[config.mk]
export PLATFORM = ihp-sg13g2
export DESIGN_NAME = lfsr_rng
export DESIGN_NICKNAME = d
export VERILOG_FILES = /design/src/rtl/lfsr_rng.sv
export SDC_FILE = /design/constraint.sdc
export NUM_CORES = 1
export LEC_CHECK = 0
export ABC_AREA = 1
export BUFFER_PORTS_ARGS = -buffer_cell sg13g2_buf_1
export CORE_MARGIN = 20
export CORE_UTILIZATION = 60
export CTS_CLUSTER_DIAMETER = 200
export DETAILED_ROUTE_END_ITERATION = 12
export MAX_ROUTING_LAYER = Metal4
export PLACE_DENSITY = 0.86
export SETUP_SLACK_MARGIN = 0.5
export SLEW_MARGIN = 20
export SYNTH_ARGS = -nofsm -noshare
export SYNTH_HDL_FRONTEND = slang
export SYNTH_SLANG_ARGS = --single-unit
[constraint.sdc]
create_clock -name clk -period 2.3 [get_ports clk]
set_clock_uncertainty 0.2 [all_clocks]
set_input_delay 0.115 -clock clk [delete_from_list [all_inputs] [get_ports clk]]
set_output_delay 0.115 -clock clk [all_outputs]
set_load 0.05 [all_outputs]
[src/rtl/lfsr_rng.sv]
// lfsr_rng: parametrised Fibonacci LFSR random-number source with a req/valid handshake and optional free-run.
// Latency: req accepted at edge t -> valid high in the cycle after edge t+STEPS_PER_REQ; one request per STEPS_PER_REQ+2 cycles.
// Backpressure: none; req is only sampled in IDLE, so the requester holds or re-issues req until valid.
//
// Ports: clk, rst (sync, active-high) | en free-run enable | seed_load/seed_in runtime reseed
//        req request | busy high in SHIFT/DONE | valid one-cycle result pulse | random_out last value
//        lockup recovery pulse (only with LFSR_LOCKUP_DETECT_EN defined; tied 0 otherwise)
// Optional build macro: LFSR_LOCKUP_DETECT_EN (all-zero register is reloaded with SEED).

module lfsr_rng #(
  parameter int              WIDTH         = 16,
  parameter logic [WIDTH-1:0] TAPS         = 16'h002D,
  parameter logic [WIDTH-1:0] SEED         = 16'hACE1,
  parameter int              OUT_WIDTH     = 8,
  parameter int              STEPS_PER_REQ = 8
) (
  input  logic                 clk,
  input  logic                 rst,
  input  logic                 en,
  input  logic                 seed_load,
  input  logic [WIDTH-1:0]     seed_in,
  input  logic                 req,
  output logic                 busy,
  output logic                 valid,
  output logic [OUT_WIDTH-1:0] random_out,
  output logic                 lockup
);

  localparam int CW = (STEPS_PER_REQ > 1) ? $clog2(STEPS_PER_REQ) : 1;
  localparam logic [CW-1:0] CNT_INIT = CW'(STEPS_PER_REQ - 1);

  typedef enum logic [1:0] {
    IDLE  = 2'd0,
    SHIFT = 2'd1,
    DONE  = 2'd2
  } state_t;

  state_t           state;
  logic [CW-1:0]    counter;
  logic [WIDTH-1:0] lfsr_q;
  logic             fb;
  logic [WIDTH-1:0] lfsr_next;

  assign fb        = ^(lfsr_q & TAPS);
  assign lfsr_next = {fb, lfsr_q[WIDTH-1:1]};

`ifdef LFSR_LOCKUP_DETECT_EN
  logic lockup_q;
  assign lockup = lockup_q;
`else
  assign lockup = 1'b0;
`endif

  // The accepting IDLE cycle performs the first shift, so SHIFT performs the
  // remaining STEPS_PER_REQ-1 shifts and spends its counter==0 cycle capturing
  // the result. valid is registered on entry to DONE, so it is high exactly
  // during the DONE cycle and random_out updates together with it.
  always_ff @(posedge clk) begin
    if (rst) begin
      lfsr_q     <= SEED;
      state      <= IDLE;
      counter    <= '0;
      busy       <= 1'b0;
      valid      <= 1'b0;
      random_out <= '0;
`ifdef LFSR_LOCKUP_DETECT_EN
      lockup_q   <= 1'b0;
`endif
    end else begin
`ifdef LFSR_LOCKUP_DETECT_EN
      lockup_q <= 1'b0;
`endif
      if (seed_load) begin
        // A zero seed would lock the register, so fall back to SEED.
        lfsr_q <= (seed_in == '0) ? SEED : seed_in;
        state  <= IDLE;
        busy   <= 1'b0;
        valid  <= 1'b0;
      end else begin
        valid <= 1'b0;
        case (state)
          IDLE: begin
            if (req) begin
              state   <= SHIFT;
              busy    <= 1'b1;
              counter <= CNT_INIT;
              lfsr_q  <= lfsr_next;
            end else if (en) begin
              lfsr_q <= lfsr_next;
            end
          end
          SHIFT: begin
            if (counter == '0) begin
              state      <= DONE;
              valid      <= 1'b1;
              random_out <= lfsr_q[OUT_WIDTH-1:0];
            end else begin
              counter <= counter - 1'b1;
              lfsr_q  <= lfsr_next;
            end
          end
          DONE: begin
            state <= IDLE;
            busy  <= 1'b0;
          end
          default: begin
            state <= IDLE;
            busy  <= 1'b0;
          end
        endcase
`ifdef LFSR_LOCKUP_DETECT_EN
        // Recovery overrides whatever step the FSM chose; counting is untouched.
        if (lfsr_q == '0) begin
          lfsr_q   <= SEED;
          lockup_q <= 1'b1;
        end
`endif
      end
    end
  end

endmodule

[ihp-sg13g2_excerpts/config.mk]
# Some lines of ihp-sg13g2/config.mk
# A value set with ?= is a default, which the design's own settings replace.
export DONT_USE_CELLS += \
sg13g2_lgcp_1 \
sg13g2_sighold \
sg13g2_slgcp_1 \
sg13g2_dfrbp_2
export IO_PLACER_V ?= Metal2
export IO_PLACER_H ?= Metal3
export CORE_MARGIN ?= 17.5
export PLACE_DENSITY ?= 0.65
export MIN_ROUTING_LAYER    ?= Metal2
export MAX_ROUTING_LAYER    ?= Metal5
[ihp-sg13g2_excerpts/tech.lef]
# Some lines of ihp-sg13g2/lef/sg13g2_tech.lef
LAYER Metal2
  TYPE ROUTING ;
  DIRECTION VERTICAL ;
  PITCH 0.48 ;
  WIDTH 0.20 ;
END Metal2
LAYER Metal3
  TYPE ROUTING ;
  DIRECTION HORIZONTAL ;
  PITCH 0.42 ;
  WIDTH 0.20 ;
END Metal3
LAYER Metal4
  TYPE ROUTING ;
  DIRECTION VERTICAL ;
  PITCH 0.48 ;
  WIDTH 0.20 ;
END Metal4
LAYER Metal5
  TYPE ROUTING ;
  DIRECTION HORIZONTAL ;
  PITCH 0.42 ;
  WIDTH 0.20 ;
END Metal5
# Some lines of ihp-sg13g2/lef/sg13g2_stdcell.lef
SITE CoreSite
  CLASS CORE ;
  SIZE 0.48 BY 3.78 ;
END CoreSite
[ihp-sg13g2_excerpts/setRC.tcl]
# Some lines of ihp-sg13g2/setRC.tcl
# kohm/um and pF/um, for estimates until the routed wires are extracted.
set_layer_rc -layer Metal2 -resistance 2.53519E-03 -capacitance 1.69121E-04
set_layer_rc -layer Metal3 -resistance 1.54329E-03 -capacitance 1.82832E-04
set_layer_rc -layer Metal4 -resistance 6.31424E-04 -capacitance 1.66454E-04
set_layer_rc -layer Metal5 -resistance 6.84051E-04 -capacitance 8.57431E-05
set_wire_rc -signal -resistance 2.07259E-03 -capacitance 1.73072E-04
set_wire_rc -clock -resistance 2.48603E-03 -capacitance 1.44812E-04
[ihp-sg13g2_excerpts/cells.lib]
/* Excerpt of the cell library that the flow read, with its values unchanged. It holds, for a
   selection of cell families, the type with the most instances after synthesis (run 1). It also
   covers part of the worst setup path after layout (run 1). Delay tables are given for some arcs of
   that path. Other cells, attributes and tables are omitted. */
/* ihp-sg13g2/lib/sg13g2_stdcell_typ_1p20V_25C.lib */
library (sg13g2_stdcell_typ_1p20V_25C) {
  delay_model : table_lookup;
  capacitive_load_unit (1,pf);
  leakage_power_unit : "1pW";
  time_unit : "1ns";
  voltage_unit : "1V";
  nom_temperature : 25;
  nom_voltage : 1.2;
  operating_conditions (sg13g2_stdcell_typ_1p20V_25C) {
    process : 1;
    temperature : 25;
    voltage : 1.2;
  }
  lu_table_template (TIMING_DELAY_7x7ds1) {
    variable_1 : input_net_transition;
    variable_2 : total_output_net_capacitance;
  }
  cell (sg13g2_a21oi_1) {
    area : 9.072;
    cell_leakage_power : 114.477;
    pin (Y) {
      direction : "output";
      function : "!((A1*A2)+B1)";
      max_capacitance : 0.3;
    }
    pin (A1) {
      direction : "input";
      capacitance : 0.00301392;
      rise_capacitance : 0.00298592;
      fall_capacitance : 0.00304192;
    }
    pin (A2) {
      direction : "input";
      capacitance : 0.00304949;
      rise_capacitance : 0.00309582;
      fall_capacitance : 0.00300316;
    }
    pin (B1) {
      direction : "input";
      capacitance : 0.00287829;
      rise_capacitance : 0.0029488;
      fall_capacitance : 0.00280779;
    }
  }
  cell (sg13g2_dfrbpq_1) {
    area : 48.9888;
    cell_leakage_power : 510.516;
    pin (Q) {
      direction : "output";
      function : "IQ";
      max_capacitance : 0.3;
    }
    pin (CLK) {
      direction : "input";
      capacitance : 0.00276968;
      rise_capacitance : 0.00296935;
      fall_capacitance : 0.00253673;
    }
    pin (D) {
      direction : "input";
      capacitance : 0.00141962;
      rise_capacitance : 0.00140953;
      fall_capacitance : 0.00142972;
    }
    pin (RESET_B) {
      direction : "input";
      capacitance : 0.00508666;
      rise_capacitance : 0.00509659;
      fall_capacitance : 0.00507838;
    }
    ff (IQ,IQN) {
      clear : "RESET_B'";
      clocked_on : "CLK";
      next_state : "D";
    }
  }
  cell (sg13g2_inv_1) {
    area : 5.4432;
    cell_leakage_power : 63.0032;
    pin (Y) {
      direction : "output";
      function : "!(A)";
      max_capacitance : 0.3;
      timing () {
        related_pin : "A";
        timing_sense : negative_unate;
        timing_type : combinational;
        cell_fall (TIMING_DELAY_7x7ds1) {
          index_1 ("0.0186, 0.0966, 0.174, 0.3294, 0.6408, 1.263, 2.5074");
          index_2 ("0.001, 0.0234, 0.039, 0.0648, 0.108, 0.18, 0.3");
          values ( \
            "0.0198838, 0.0721482, 0.106608, 0.163526, 0.258838, 0.417664, 0.68239", \
            "0.0396842, 0.11785, 0.155482, 0.21366, 0.309006, 0.467732, 0.732414", \
            "0.0504068, 0.151895, 0.196172, 0.259858, 0.357974, 0.517016, 0.781368", \
            "0.0639681, 0.20284, 0.259958, 0.33725, 0.447722, 0.613551, 0.87889", \
            "0.0825663, 0.278092, 0.355484, 0.457674, 0.59548, 0.788178, 1.07181", \
            "0.10692, 0.382434, 0.493138, 0.633677, 0.820791, 1.06594, 1.40599", \
            "0.138582, 0.518518, 0.678865, 0.883179, 1.1421, 1.4823, 1.92415" \
          );
        }
      }
    }
    pin (A) {
      direction : "input";
      capacitance : 0.00286745;
      rise_capacitance : 0.0029192;
      fall_capacitance : 0.00281571;
    }
  }
  cell (sg13g2_nand2_1) {
    area : 7.2576;
    cell_leakage_power : 81.2456;
    pin (Y) {
      direction : "output";
      function : "!(A*B)";
      max_capacitance : 0.3;
      timing () {
        related_pin : "A";
        timing_sense : negative_unate;
        timing_type : combinational;
        cell_fall (TIMING_DELAY_7x7ds1) {
          index_1 ("0.0186, 0.0966, 0.174, 0.3294, 0.6408, 1.263, 2.5074");
          index_2 ("0.001, 0.0234, 0.039, 0.0648, 0.108, 0.18, 0.3");
          values ( \
            "0.0301493, 0.124142, 0.187883, 0.29313, 0.469409, 0.762919, 1.25192", \
            "0.0529312, 0.165599, 0.230177, 0.335584, 0.511926, 0.805905, 1.2946", \
            "0.0657727, 0.201198, 0.27019, 0.377409, 0.55381, 0.84744, 1.33675", \
            "0.083334, 0.257155, 0.338092, 0.455491, 0.636576, 0.930417, 1.41947", \
            "0.108238, 0.339725, 0.442995, 0.58445, 0.789091, 1.09727, 1.58804", \
            "0.142924, 0.458353, 0.594399, 0.778627, 1.03151, 1.38982, 1.91688", \
            "0.191579, 0.617376, 0.80621, 1.05328, 1.38733, 1.84044, 2.47157" \
          );
        }
      }
    }
    pin (A) {
      direction : "input";
      capacitance : 0.00288593;
      rise_capacitance : 0.00292764;
      fall_capacitance : 0.00284422;
    }
    pin (B) {
      direction : "input";
      capacitance : 0.00297812;
      rise_capacitance : 0.00309603;
      fall_capacitance : 0.0028602;
    }
  }
  cell (sg13g2_nor2_1) {
    area : 7.2576;
    cell_leakage_power : 82.9235;
    pin (Y) {
      direction : "output";
      function : "!(A+B)";
      max_capacitance : 0.3;
    }
    pin (A) {
      direction : "input";
      capacitance : 0.00304068;
      rise_capacitance : 0.00301218;
      fall_capacitance : 0.00306918;
    }
    pin (B) {
      direction : "input";
      capacitance : 0.00291906;
      rise_capacitance : 0.00299277;
      fall_capacitance : 0.00284534;
    }
  }
}
======== Yosys cells after proc, flatten, opt, wreduce, memory -nomap -nowiden ========
Cells that the tools add are included.
storage, ports and cells
  flip-flop bits (word level) ............. 31
  latch bits .............................. 0
  memories kept ........................... 0
  output and inout bits ................... 11
  ROM bits ................................ 0
  bits in writable memories ............... 0
cells by class
  div/mod/pow operators ................... 0
  reductions and logical operators ........ 13
  bitwise operators ....................... 2
  shifts and indexed selects .............. 0
  magnitude comparators ................... 0
  add/sub/neg operators ................... 1
  multipliers ............................. 0
  muxes and demuxes ....................... 15
  equal/unequal tests ..................... 6
operators with widths
  operator                                             count
  two-way mux 16 bit                                   5
  case mux 16 bit (2 select lines)                     1
  zero test 16 bit                                     1
  parity 16 bit                                        1
  two-way mux 3 bit                                    2
  inequality test 2 bit, second input constant         3
  case mux 3 bit (2 select lines)                      1
  AND reduction 3 bit                                  2
  two-way mux 2 bit                                    2
  inequality test 4 bit, second input constant         1
  case mux 2 bit (2 select lines)                      1
  AND reduction 2 bit                                  2
  AND reduction 4 bit                                  1
  zero test 3 bit                                      1
  inequality test 3 bit, second input constant         1
  nonzero test 3 bit                                   1
  OR reduction 3 bit                                   1
  subtractor 3 x 1 -> 3 bit, second input constant     1
  equality test 2 x 1 -> 1 bit, second input constant  1
  zero test 2 bit                                      1
  two-way mux 1 bit                                    2
  inverter 1 bit                                       2
  case mux 1 bit (2 select lines)                      1
  nonzero test 2 bit                                   1
  OR reduction 2 bit                                   1

======== Logic depth before layout (Yosys ltp) ========
Gate-level depths: netlist (run 1).
  depth after elaboration ................. 5
  gate-level depth with buffers ........... 9
  depth with buffers taken out ............ 8

======== Worst setup path after synthesis (run 1) ========
No wires, ideal clock.
  kind .................................... register to register
  start point ............................. reg counter[0]
  end point ............................... reg lfsr_q[4]
  arrival time ............................ 0.922 ns
  stages on the path, launching flop included .. 9
  clock period less this slack ............ 1.241 ns
  required time ........................... 1.981 ns
  buffers on the path ..................... 1
  path slack .............................. 1.059 ns
  cell sequence ........................... dfrbpq_1 -> nor2_2 -> nand3_1 -> nand3_1 -> nand2_2 -> buf_8 -> nand2_2 -> nand2_2 -> nor2_2
between the ends
  longest elaborated chain between the ends .. 3
ends and longest elaborated chain
  element                                 line  text
  start, declared                         39    logic [CW-1:0] counter;
  start signal, assigned                  98    counter <= counter - 1'b1;
  zero test 3 bit                         93    if (counter == '0) begin
  inequality test 3 bit (no source line)  n/a
  AND reduction 3 bit (no source line)    n/a
  end signal, assigned                    87    lfsr_q <= lfsr_next;
  end signal, assigned                    89    lfsr_q <= lfsr_next;
  end signal, assigned                    99    lfsr_q <= lfsr_next;
  end, declared                           40    logic [WIDTH-1:0] lfsr_q;
No other way between the ends.
A chain may end at the register's enable or synchronous reset.

======== Final worst setup path (run 1) ========
  start point ............................. in req
  end point ............................... reg lfsr_q[1]
between the ends
  longest elaborated chain between the ends .. 3
  elaborated cells on any way between the ends .. 5
  those cells by class .................... eq/ne: 1; mux: 3; reduce/logical: 1
ends and longest elaborated chain
  element                           line  text
  start, declared                   22    input logic req,
  two-way mux 16 bit                83    if (req) begin
  case mux 16 bit (2 select lines)  81    case (state)
  two-way mux 16 bit                73    if (seed_load) begin
  end signal, assigned              75    lfsr_q <= (seed_in == '0) ? SEED : seed_in;
  end signal, assigned              87
  end signal, assigned              89
Parallel ways exist; a longest one is shown, timed or not.

======== Cells and area after synthesis (run 1), for the excerpt's cell types ========
instances and area
  cell                           count  area of all instances (µm²)
  nand2_1                        36     261.3
  dfrbpq_1                       31     1,518.7
  a21oi_1                        31     281.2
  nor2_1                         30     217.7
  inv_1                          20     108.9
  types not in the excerpt (14)  79     778.4
  all cells                      227    3,166.1

======== Cell delays on the worst setup path of the routed design (run 1) ========
Loads are pin plus wire capacitance. Wire resistance can move a delay away from a plain table lookup.
launch
  kind .................................... input to register
  input arrival ........................... 0.1150 ns
arcs
  cell           pins     transitions   input wire delay (ns)  slew at the input (ns)  output load (pF)  cell delay (ns)  output arrival (ns)
  dlygate4sd3_1  A to X   rise to rise  0.0000                 0.0001                  0.0032            0.3430           0.4580
  buf_1          A to X   rise to rise  0.0000                 0.0352                  0.0131            0.0924           0.5504
  inv_1          A to Y   rise to fall  0.0001                 0.0618                  0.0115            0.0619           0.6125
  nand3_1        B to Y   fall to rise  0.0001                 0.0485                  0.0034            0.0477           0.6603
  nand3_1        A to Y   rise to fall  0.0000                 0.0373                  0.0232            0.1874           0.8476
  nand2_2        A to Y   fall to rise  0.0004                 0.2083                  0.0202            0.1021           0.9501
  buf_1          A to X   rise to rise  0.0001                 0.0824                  0.0268            0.1523           1.1025
  nand2_1        A to Y   rise to fall  0.0004                 0.1153                  0.0056            0.0805           1.1834
  a21oi_1        A1 to Y  fall to rise  0.0001                 0.0586                  0.0025            0.0689           1.2524
  dlygate4sd3_1  A to X   rise to rise  0.0000                 0.0568                  0.0016            0.3670           1.6194
at the end point
  arrival time ............................ 1.6194 ns
  required time ........................... 2.2028 ns
  path slack .............................. 0.5834 ns

==> flow_summary.yaml, run 1 <==
power_and_ir_drop:
  ir_drop_mv: 2.62
  power_leakage_nw: 84.1
  pwr-share-comb_pct: 12.5
  finalPower_mw: 1.19
  power_density_nw_per_um2: 302
  power.net_switching_mw: 0.224
  p_int_mw: 0.970
  clkPwrFrac_pct: 22.4
  switching_share_pct: 18.8
  seqPwrFrac_pct: 65.1
critical_path:
  crit_arrival_ps: 1620
  r2r-end: "lfsr_q[1]"
  cp_data_required_time_ps: 2200
  regToRegSetupSlack_ps: 600
  rr_startpoint: "counter[0]"
  crit_chain: "dlygate4sd3_1, buf_1, inv_1, nand3_1, nand3_1, nand2_2, buf_1, nand2_1, a21oi_1, dlygate4sd3_1"
  cp-end-kind: "flip-flop"
  critPathSlowestCell: "dlygate4sd3_1"
  slowest_delay_ps: 370
  crit_fanout: 7
  crit_path_end: "lfsr_q[1]"
  r2r_cells: 8
  critPathKind: "input port to flip-flop"
  setup.worst_path.start: "req"
  start_kind: "input port"
worst_hold_path:
  hold_class: "input port to flip-flop"
  hold_depth: 5
final_layout:
  layout_commonest_cell: "buf_1"
  register_area_um2: 1520
  fillerInstances: 218
  multi_input_area_um2: 1430
  final_cell_mix: "buf_1 (45), nand2_1 (36), a21oi_1 (31), dfrbpq_1 (31), tiehi (31)"
  n_antenna_cell: 0
  drive_gt1_share_pct: 8.89
  syn2layout_area_growth_pct: 24.6
  finalNetCount: 337
grt:
  grt_usage_pct: 9.46
  antenna_found_initial: 0
  grt_pass1_wl_mm: 9.36
  grt_pass1_vias: 1565
  overflow: 0
  grt_max_degree: 9
detailed_routing:
  wl_metal2_mm: 3.19
  drtIter0Drc: 70
  routed_wl_mm: 5.68
  viasPerCell: 5.03
  drt_pass1_iterations: 4
  wl_per_cell_um: 18.0
  route.metal4.wl_um: 150
  drc: 0
  metal3_length_mm: 2.34
  vias: 1584
  ant_nets: 0
job:
  max_cap_violations: 0
sta:
  slew_violations: 0
  fin_crit_ps: 1720
  setup_viol: 0
  rsz0062_at_grt: "false"
  drv_fanout: 0
  worstMarginPinSlew_ps: 223
  max_freq_mhz: 583
  hold_violations: 0
  timing.final.crit_share_pct: 74.6
  fin_setup_tns_ps: 0
  maxSlewHeadroom_pct: 91.1
synthesis:
  synth_cell_types: 19
  synth-seq-cells: 31
  syn_inst: 227
  synthesis.area_um2: 3170
  ys_warn_count: 1
  ys_seq_area_share_pct: 48.0
  avgSynthCellArea_um2: 13.9
floorplan:
  die_y_um: 113
  fp.coreArea_um2: 4930
  nWellTaps: 0
  fp-row-count: 18
  io_pins: 32
  initial_core_util_pct: 64.2
  die_w_um: 113
  die-area_um2: 12700
clocking:
  cts_buffer_depth: 2
  root_buffer: "buf_4"
  cts_htree_levels: 3
  clk_transition_reported_paths_ps: 40
  clock_sinks: 31
  cts_buffers: 9
  cts_tree: "built"
  clk_latency_ps: 220
placement:
  gp_congestion: 0.619
  dpl.hpwl_mm: 4.38
  port_buffers: 30
status:
  status: "complete, no violations"
power by group through the flow:
stage          clock network [mW]  registers, mW  logic, mW
3_5_place_dp                    0          0.784      0.132
3_3_place_gp                    0          0.783      0.129
2_1_floorplan                   0          0.788     0.0948
6_report                    0.267          0.776      0.150
5_1_grt                     0.302          0.779      0.167
4_1_cts                     0.276          0.777      0.145
per-stage QoR:
step	cells	hold slack [ps]	utilization, %	instance area, um^2	setup slack (ps)
floorplan	257	-32.3	-	3380	1060
global placement	290	74.5	72.8	3590	865
detailed placement	290	78.2	72.8	3590	778
CTS	312	3.62	79.6	3920	595
global route	315	27.3	80.0	3950	484
finish	315	7.35	80.0	3950	583
cells in the mapped netlist:
cell      count  area [um^2]
nand2_2       9         98.0
inv_1        20          109
tiehi         1         7.26
nand3_1       5         45.4
nor2_1       30          218
buf_1         6         43.5
nor2b_1      21          191
nor3_1        1         9.07
nand2_1      36          261
nand2b_1      4         36.3
xor2_1        1         14.5
buf_8         1         23.6
buf_4         2         29.0
a21oi_1      31          281
dfrbpq_1     31         1520
xnor2_1       2         29.0
o21ai_1      15          136
tielo         1         7.26
nor2_2       10          109
kinds of logic after synthesis:
family | synth area share [%]
and+or+nand+nor | 30.5
AOI/OAI and AO/OA | 13.2
DFF | 48.0
buffers and inverters | 6.48
xor gates and xnor gates | 1.38
other | 0.458
final cells by class:
cell class / instances / share of cell area, %
clock buffer: 9 / 3.31
clock inverter: 1 / 0.138
inverter: 20 / 2.76
multi-input combinational: 165 / 36.2
sequential: 31 / 38.5
tie: 32 / 5.89
timing repair buffer: 57 / 13.2
worst max-delay path, delay by kind of cell:
kind	cells	cell delay [ps]
AOI/OAI and AO/OA	1	70
and+or+nand+nor	4	420
buffers and inverters	5	1010
state kept, by name, summed over array words and instances (netlist names):
name,flops
valid,1
lfsr_q,16
busy,1
random_out,8
counter,3
state,2
how the worst min path moves through the flow:
stage	from	to	slack, ps
6_report	seed_in[11]	lfsr_q[11]	7
5_1_grt	seed_in[11]	lfsr_q[11]	30
4_1_cts	seed_in[11]	lfsr_q[11]	4
3_5_place_dp	random_out[6]	random_out[6]	80
3_3_place_gp	random_out[5]	random_out[5]	70
2_1_floorplan	rst	counter[0]	-30
routing by layer:
metal / track usage, % / part of all wire (%) / vias up
Metal1: - / - / 880
Metal2: 19.1 / 56 / 668
Metal3: 9.35 / 41 / 36
Metal4: 0 / 2.6 / 0
Metal5: - / 0 / -
repair_timing:
action	4_1_cts	5_1_grt
setup buffers	0	3
gates resized for setup	0	0
hold buffers	12	0
hold endpoints to repair	15	0
endpoints found under the setup margin	0	1
Power figures use the tool's default switching activity.
==> inputs of run 2 (changes only) <==
- CORE_UTILIZATION: 60 -> 56
- PLACE_DENSITY: 0.86 -> 0.81
- clock period: 2.3 -> 1.78 ns (I/O delays scaled with it)
==> run 2 against run 1 <==
Net effect: critical path depth fell by 1; first-iteration DRC count grew 60%; via count increased by 5.2%; register-to-register slack got worse by 60 ps; routed wire length grew 7.3%; critical path type is now flip-flop to flip-flop; largest cell class unchanged.
==> flow_summary.yaml, run 2 (synthesis results as in run 1) <==
status:
  status: "complete, no violations"
clocking:
  root_buffer: "buf_4"
  cts_htree_levels: 3
  cts_tree: "built"
  cts_buffer_depth: 2
  clock_sinks: 31
  clk_transition_reported_paths_ps: 40
  clk_latency_ps: 220
  cts_buffers: 9
final_layout:
  finalNetCount: 349
  final_cell_mix: "buf_1 (44), nand2_1 (34), a21oi_1 (31), tiehi (31), dfrbpq_1 (30)"
  multi_input_area_um2: 1440
  fillerInstances: 250
  top_register: "lfsr_q"
  register_area_um2: 1520
  layout_commonest_cell: "buf_1"
  reg_top3: "lfsr_q x16, random_out x8, counter x3"
  n_antenna_cell: 0
  largest_reg_flops: 16
  drive_gt1_share_pct: 11.6
  syn2layout_area_growth_pct: 31.5
sta:
  rsz0062_at_grt: "true"
  fin_setup_tns_ps: 0
  setup_viol: 0
  drv_fanout: 0
  maxSlewHeadroom_pct: 91.1
  max_freq_mhz: 804
  worstMarginPinSlew_ps: 223
  slew_violations: 0
  fin_crit_ps: 1240
  timing.final.crit_share_pct: 69.9
  hold_violations: 0
detailed_routing:
  drc: 0
  viasPerCell: 5.10
  routed_wl_mm: 6.09
  ant_nets: 0
  drt_pass1_iterations: 4
  drtIter0Drc: 112
  wl_per_cell_um: 18.6
  vias: 1667
critical_path:
  crit_fanout: 7
  start_kind: "flip-flop"
  cp_common_cell: "nor2_2"
  cp-end-kind: "flip-flop"
  slowest_delay_ps: 190
  crit_chain: "inv_1, nor2_2, nand3_1, buf_1, nor2_2, inv_4, buf_8, o21ai_1, a21oi_1"
  crit_arrival_ps: 1140
  r2r_cells: 9
  critPathSlowestCell: "dfrbpq_1"
  crit_buf_inv: 4
  cp_data_required_time_ps: 1680
  worstSetupPathDepth: 9
  critPathKind: "flip-flop to flip-flop"
  critPathTopFamily: "buffers and inverters"
placement:
  gp_congestion: 0.617
  dpl.hpwl_mm: 4.15
  port_buffers: 30
grt:
  grt_pass1_vias: 1654
  grt_usage_pct: 9.66
  overflow: 0
  grt_max_degree: 9
  antenna_found_initial: 0
  grt_pass1_wl_mm: 9.82
power_and_ir_drop:
  power_leakage_nw: 101
  ir_drop_mv: 2.13
  power_density_nw_per_um2: 374
  finalPower_mw: 1.56
worst_hold_path:
  hold_depth: 5
  hold_class: "input port to flip-flop"
floorplan:
  fp.coreArea_um2: 5380
  io_pins: 32
  die_w_um: 115
  die_y_um: 115
  initial_core_util_pct: 58.9
  nWellTaps: 0
  fp-row-count: 19
  die-area_um2: 13300
job:
  max_cap_violations: 0
==> run 2: cell types whose count changed in the layout (fill, tap and decap cells not counted), sizes merged <==
cell,delta
buf,+4
dlygate4sd3,+8
==> run 2: area by class of cell <==
cell class                      count  area share [%]
Clock buffer                        9            3.14
Clock inverter                      1           0.131
Inverter                           20            2.75
Multi-Input combinational cell    165            34.6
Sequential cell                    31            36.5
Tie cell                           32            5.58
Timing Repair Buffer               69            17.3
==> run 2: worst paths after layout <==
path | from | end | slack [ps]
max | state[0] | random_out[6] | 540
min reg2reg | random_out[3] | random_out[3] | 80
max reg2reg | state[0] | random_out[6] | 540
min | seed_load | counter[2] | 30
==> run 2: timing repair <==
| action | in CTS | in global routing |
|---|---|---|
| setup buffers | 3 | 2 |
| resized for setup | 5 | 10 |
| pin swaps | 2 | 2 |
| endpoints found under the setup margin | 21 | 27 |
| hold endpoints to repair | 26 | 0 |
| hold buffers | 20 | 0 |
==> run 2: stage by stage <==
stage	instances	area [um^2]	hold slack (ps)	utilization (%)	worst slack, ps
6_report	327	4160	31.1	77.4	536
5_1_grt	327	4160	74.1	77.4	467
4_1_cts	325	4100	29.7	76.3	516
3_5_place_dp	292	3610	78.5	67.1	303
3_3_place_gp	292	3610	76.1	67.1	374
2_1_floorplan	257	3380	-58.3	-	539
==> run 2: where the power goes <==
part	internal [mW]	switching (mW)
sequential	0.984	0.0206
clock	0.186	0.158
combinational	0.0972	0.113
total	1.27	0.292
==> run 2: worst register-to-register path, stage delays in order (launching register included) <==
cell and delay, ps:
dfrbpq_1 190, inv_1 50, nor2_2 60, nand3_1 120
buf_1 110, nor2_2 80, inv_4 60, buf_8 80
o21ai_1 110, a21oi_1 60
==> run 2: routing by layer <==
layer	wire, um	vias up	track usage, %	share of wire, %
Metal5	0	-	-	0
Metal4	304	0	0	5.0
Metal3	2400	53	9.66	39
Metal2	3380	704	19.3	56
Metal1	-	910	-	-
==> inputs of run 3 (changes only) <==
- ABC_AREA: 1 -> 0
- clock period: 1.78 -> 1.3 ns (I/O delays scaled with it)
==> run 3 against run 2 <==
Net effect: the flow now finishes with violations (negative hold slack, negative setup slack); routed wire length grew 9.8%; synthesized cell count down 20%; fmax fell by 5.1%; flip-flop and latch count is the same; first-iteration DRC count rose by 5.4%; critical endpoint is now lfsr_q[14].
==> flow_summary.yaml, run 3 <==
clocking:
  clk_latency_ps: 220
  clk_transition_reported_paths_ps: 40
  clock_sinks: 31
  cts_tree: "built"
  cts_htree_levels: 3
  cts_buffer_depth: 2
  cts_hold_buf: 5
  cts_buffers: 9
  root_buffer: "buf_4"
sta:
  fin_hold_ws_ps: -144
  hold_violations: 16
  drv_fanout: 0
  slew_violations: 0
  max_freq_mhz: 763
  rsz0062_at_grt: "true"
  fin_setup_tns_ps: -20.4
  setup_viol: 2
  worstMarginPinSlew_ps: 251
  setup_slack_ps: -11.2
  fin_crit_ps: 1310
  timing.final.crit_share_pct: 101
  maxSlewHeadroom_pct: 90.0
detailed_routing:
  wl_per_cell_um: 23.3
  routed_wl_mm: 6.69
  drtIter0Drc: 118
  ant_nets: 0
  drt_pass1_iterations: 4
  drc: 0
  vias: 1601
  viasPerCell: 5.58
placement:
  port_buffers: 30
  dpl.hpwl_mm: 4.49
  gp_congestion: 0.688
  place_area_um2: 3600
final_layout:
  drive_gt1_share_pct: 27.2
  layout_commonest_cell: "buf_1"
  final_cell_mix: "buf_1 (50), tiehi (31), nand2b_1 (24), dfrbpq_1 (19)"
  stdcell_area_um2: 4350
  multi_input_area_um2: 1420
  largest_reg_flops: 16
  n_antenna_cell: 0
  finalNetCount: 303
  register_area_um2: 1540
  top_register: "lfsr_q"
  reg_top3: "lfsr_q x16, random_out x8, counter x3"
  fillerInstances: 192
  syn2layout_area_growth_pct: 39.7
  utilization_pct: 81.9
synthesis:
  synthesis.area_um2: 3110
  avgSynthCellArea_um2: 17.2
  synth_flop_cell: "dfrbpq_1"
  synth_area_leaders: "dfrbpq_1 (49%), nand2b_1 (7.3%), a21o_1 (6.5%), a221oi_1 (4.2%), a21oi_2 (3.7%)"
  ys_seq_area_share_pct: 48.8
  ys_warn_count: 1
  synth_top_cells_by_count: "dfrbpq_1 (31), nand2b_1 (25), a21o_1 (16)"
  syn_inst: 181
  yosysTopAreaCellShare_pct: 48.8
  synth_top_area_cell: "dfrbpq_1"
  synth_cell_types: 28
  post-synth-top-count-cell: "dfrbpq_1"
  synth-seq-cells: 31
critical_path:
  cp-end-kind: "flip-flop"
  cp_common_cell: "a221oi_1"
  critPathSlowestCell: "a221oi_1"
  r2r_cells: 6
  rr_startpoint: "counter[2]"
  start_kind: "flip-flop"
  r2r-end: "lfsr_q[14]"
  crit_buf_inv: 2
  critPathKind: "flip-flop to flip-flop"
  worstSetupPathDepth: 6
  cp_data_required_time_ps: 1150
  crit_fanout: 8
  regToRegSetupSlack_ps: -10
  setup.worst_path.start: "counter[2]"
  crit_path_end: "lfsr_q[14]"
  critPathTopFamily: "compound AO/OA/AOI/OAI gates"
  slowest_delay_ps: 210
  crit_arrival_ps: 1160
  crit_chain: "nor3_2, a221oi_1, buf_4, buf_16, a21oi_2, a221oi_1"
power_and_ir_drop:
  power_leakage_nw: 99.5
  ir_drop_mv: 3.63
  power_density_nw_per_um2: 516
  finalPower_mw: 2.24
grt:
  grt_pass1_wl_mm: 10.4
  grt_usage_pct: 10.3
  antenna_found_initial: 0
  grt_pass1_vias: 1606
  overflow: 0
  grt_max_degree: 9
floorplan:
  die_y_um: 115
  fp.coreArea_um2: 5310
  io_pins: 32
  initial_core_util_pct: 58.6
  nWellTaps: 0
  die_w_um: 115
  die-area_um2: 13100
  fp-row-count: 19
worst_hold_path:
  worstHoldStart: "seed_in[9]"
  hold_class: "input port to flip-flop"
job:
  max_cap_violations: 0
status:
  status: "finished with violations"
  failed_checks: "negative hold slack, negative setup slack"
==> run 3: worst min-delay path by stage <==
stage / to / slack, ps / cells past startpoint
after floorplan: busy / -70 / 1
after global placement: lfsr_q[14] / 50 / 3
after detailed placement: lfsr_q[2] / 70 / 3
after CTS: lfsr_q[9] / -150 / 3
after global routing: lfsr_q[9] / -140 / 3
final: lfsr_q[9] / -140 / 3
==> run 3: tightest hold or removal path: stages <==
cell      delay (ps)
buf_1             60
inv_1             40
a221oi_1          70
==> run 3: final cells by class <==
cell class	instances	area share [%]
multi-input cells	122	32.6
repair buffers	75	21.1
clock inverters	1	0.125
tie cells	32	5.34
flip-flops and latches	31	35.4
inverters	11	1.38
clock buffers	15	4.01
==> run 3: kinds of logic after synthesis <==
group	Yosys count	synth area share, %
xor+xnor	3	1.40
simple gates	64	20.9
other cells	2	0.467
flops	31	48.8
compound gates	55	20.9
buf+inv	26	7.53
==> run 3: per-stage QoR <==
step / worst slack (ps) / std cells
floorplan: 148 / 211
global placement: 39.5 / 246
detailed placement: -6.47 / 246
CTS: 65.6 / 275
global route: -60.3 / 287
finish: -11.2 / 287
==> run 3: per-layer routing <==
metal,part of all wire (%),GRT usage (%),vias up,wire length [um]
Metal3,38,9.99,44,2570
Metal1,-,-,825,-
Metal2,58,20.9,732,3860
Metal4,3.8,0,0,251
Metal5,0,-,-,0
==> run 3: what timing repair did <==
| item | in CTS | in global routing |
|---|---|---|
| hold endpoints to repair | 21 | 16 |
| pin swaps | 3 | 4 |
| gates resized for setup | 47 | 17 |
| setup buffers | 8 | 12 |
| endpoints found under the setup margin | 40 | 40 |
==> run 3: power by group <==
part	switching, mW	total (mW)	internal (mW)
Combinational	0.152	0.312	0.160
Clock	0.250	0.557	0.307
Sequential	0.0326	1.37	1.34
Total	0.435	2.24	1.81
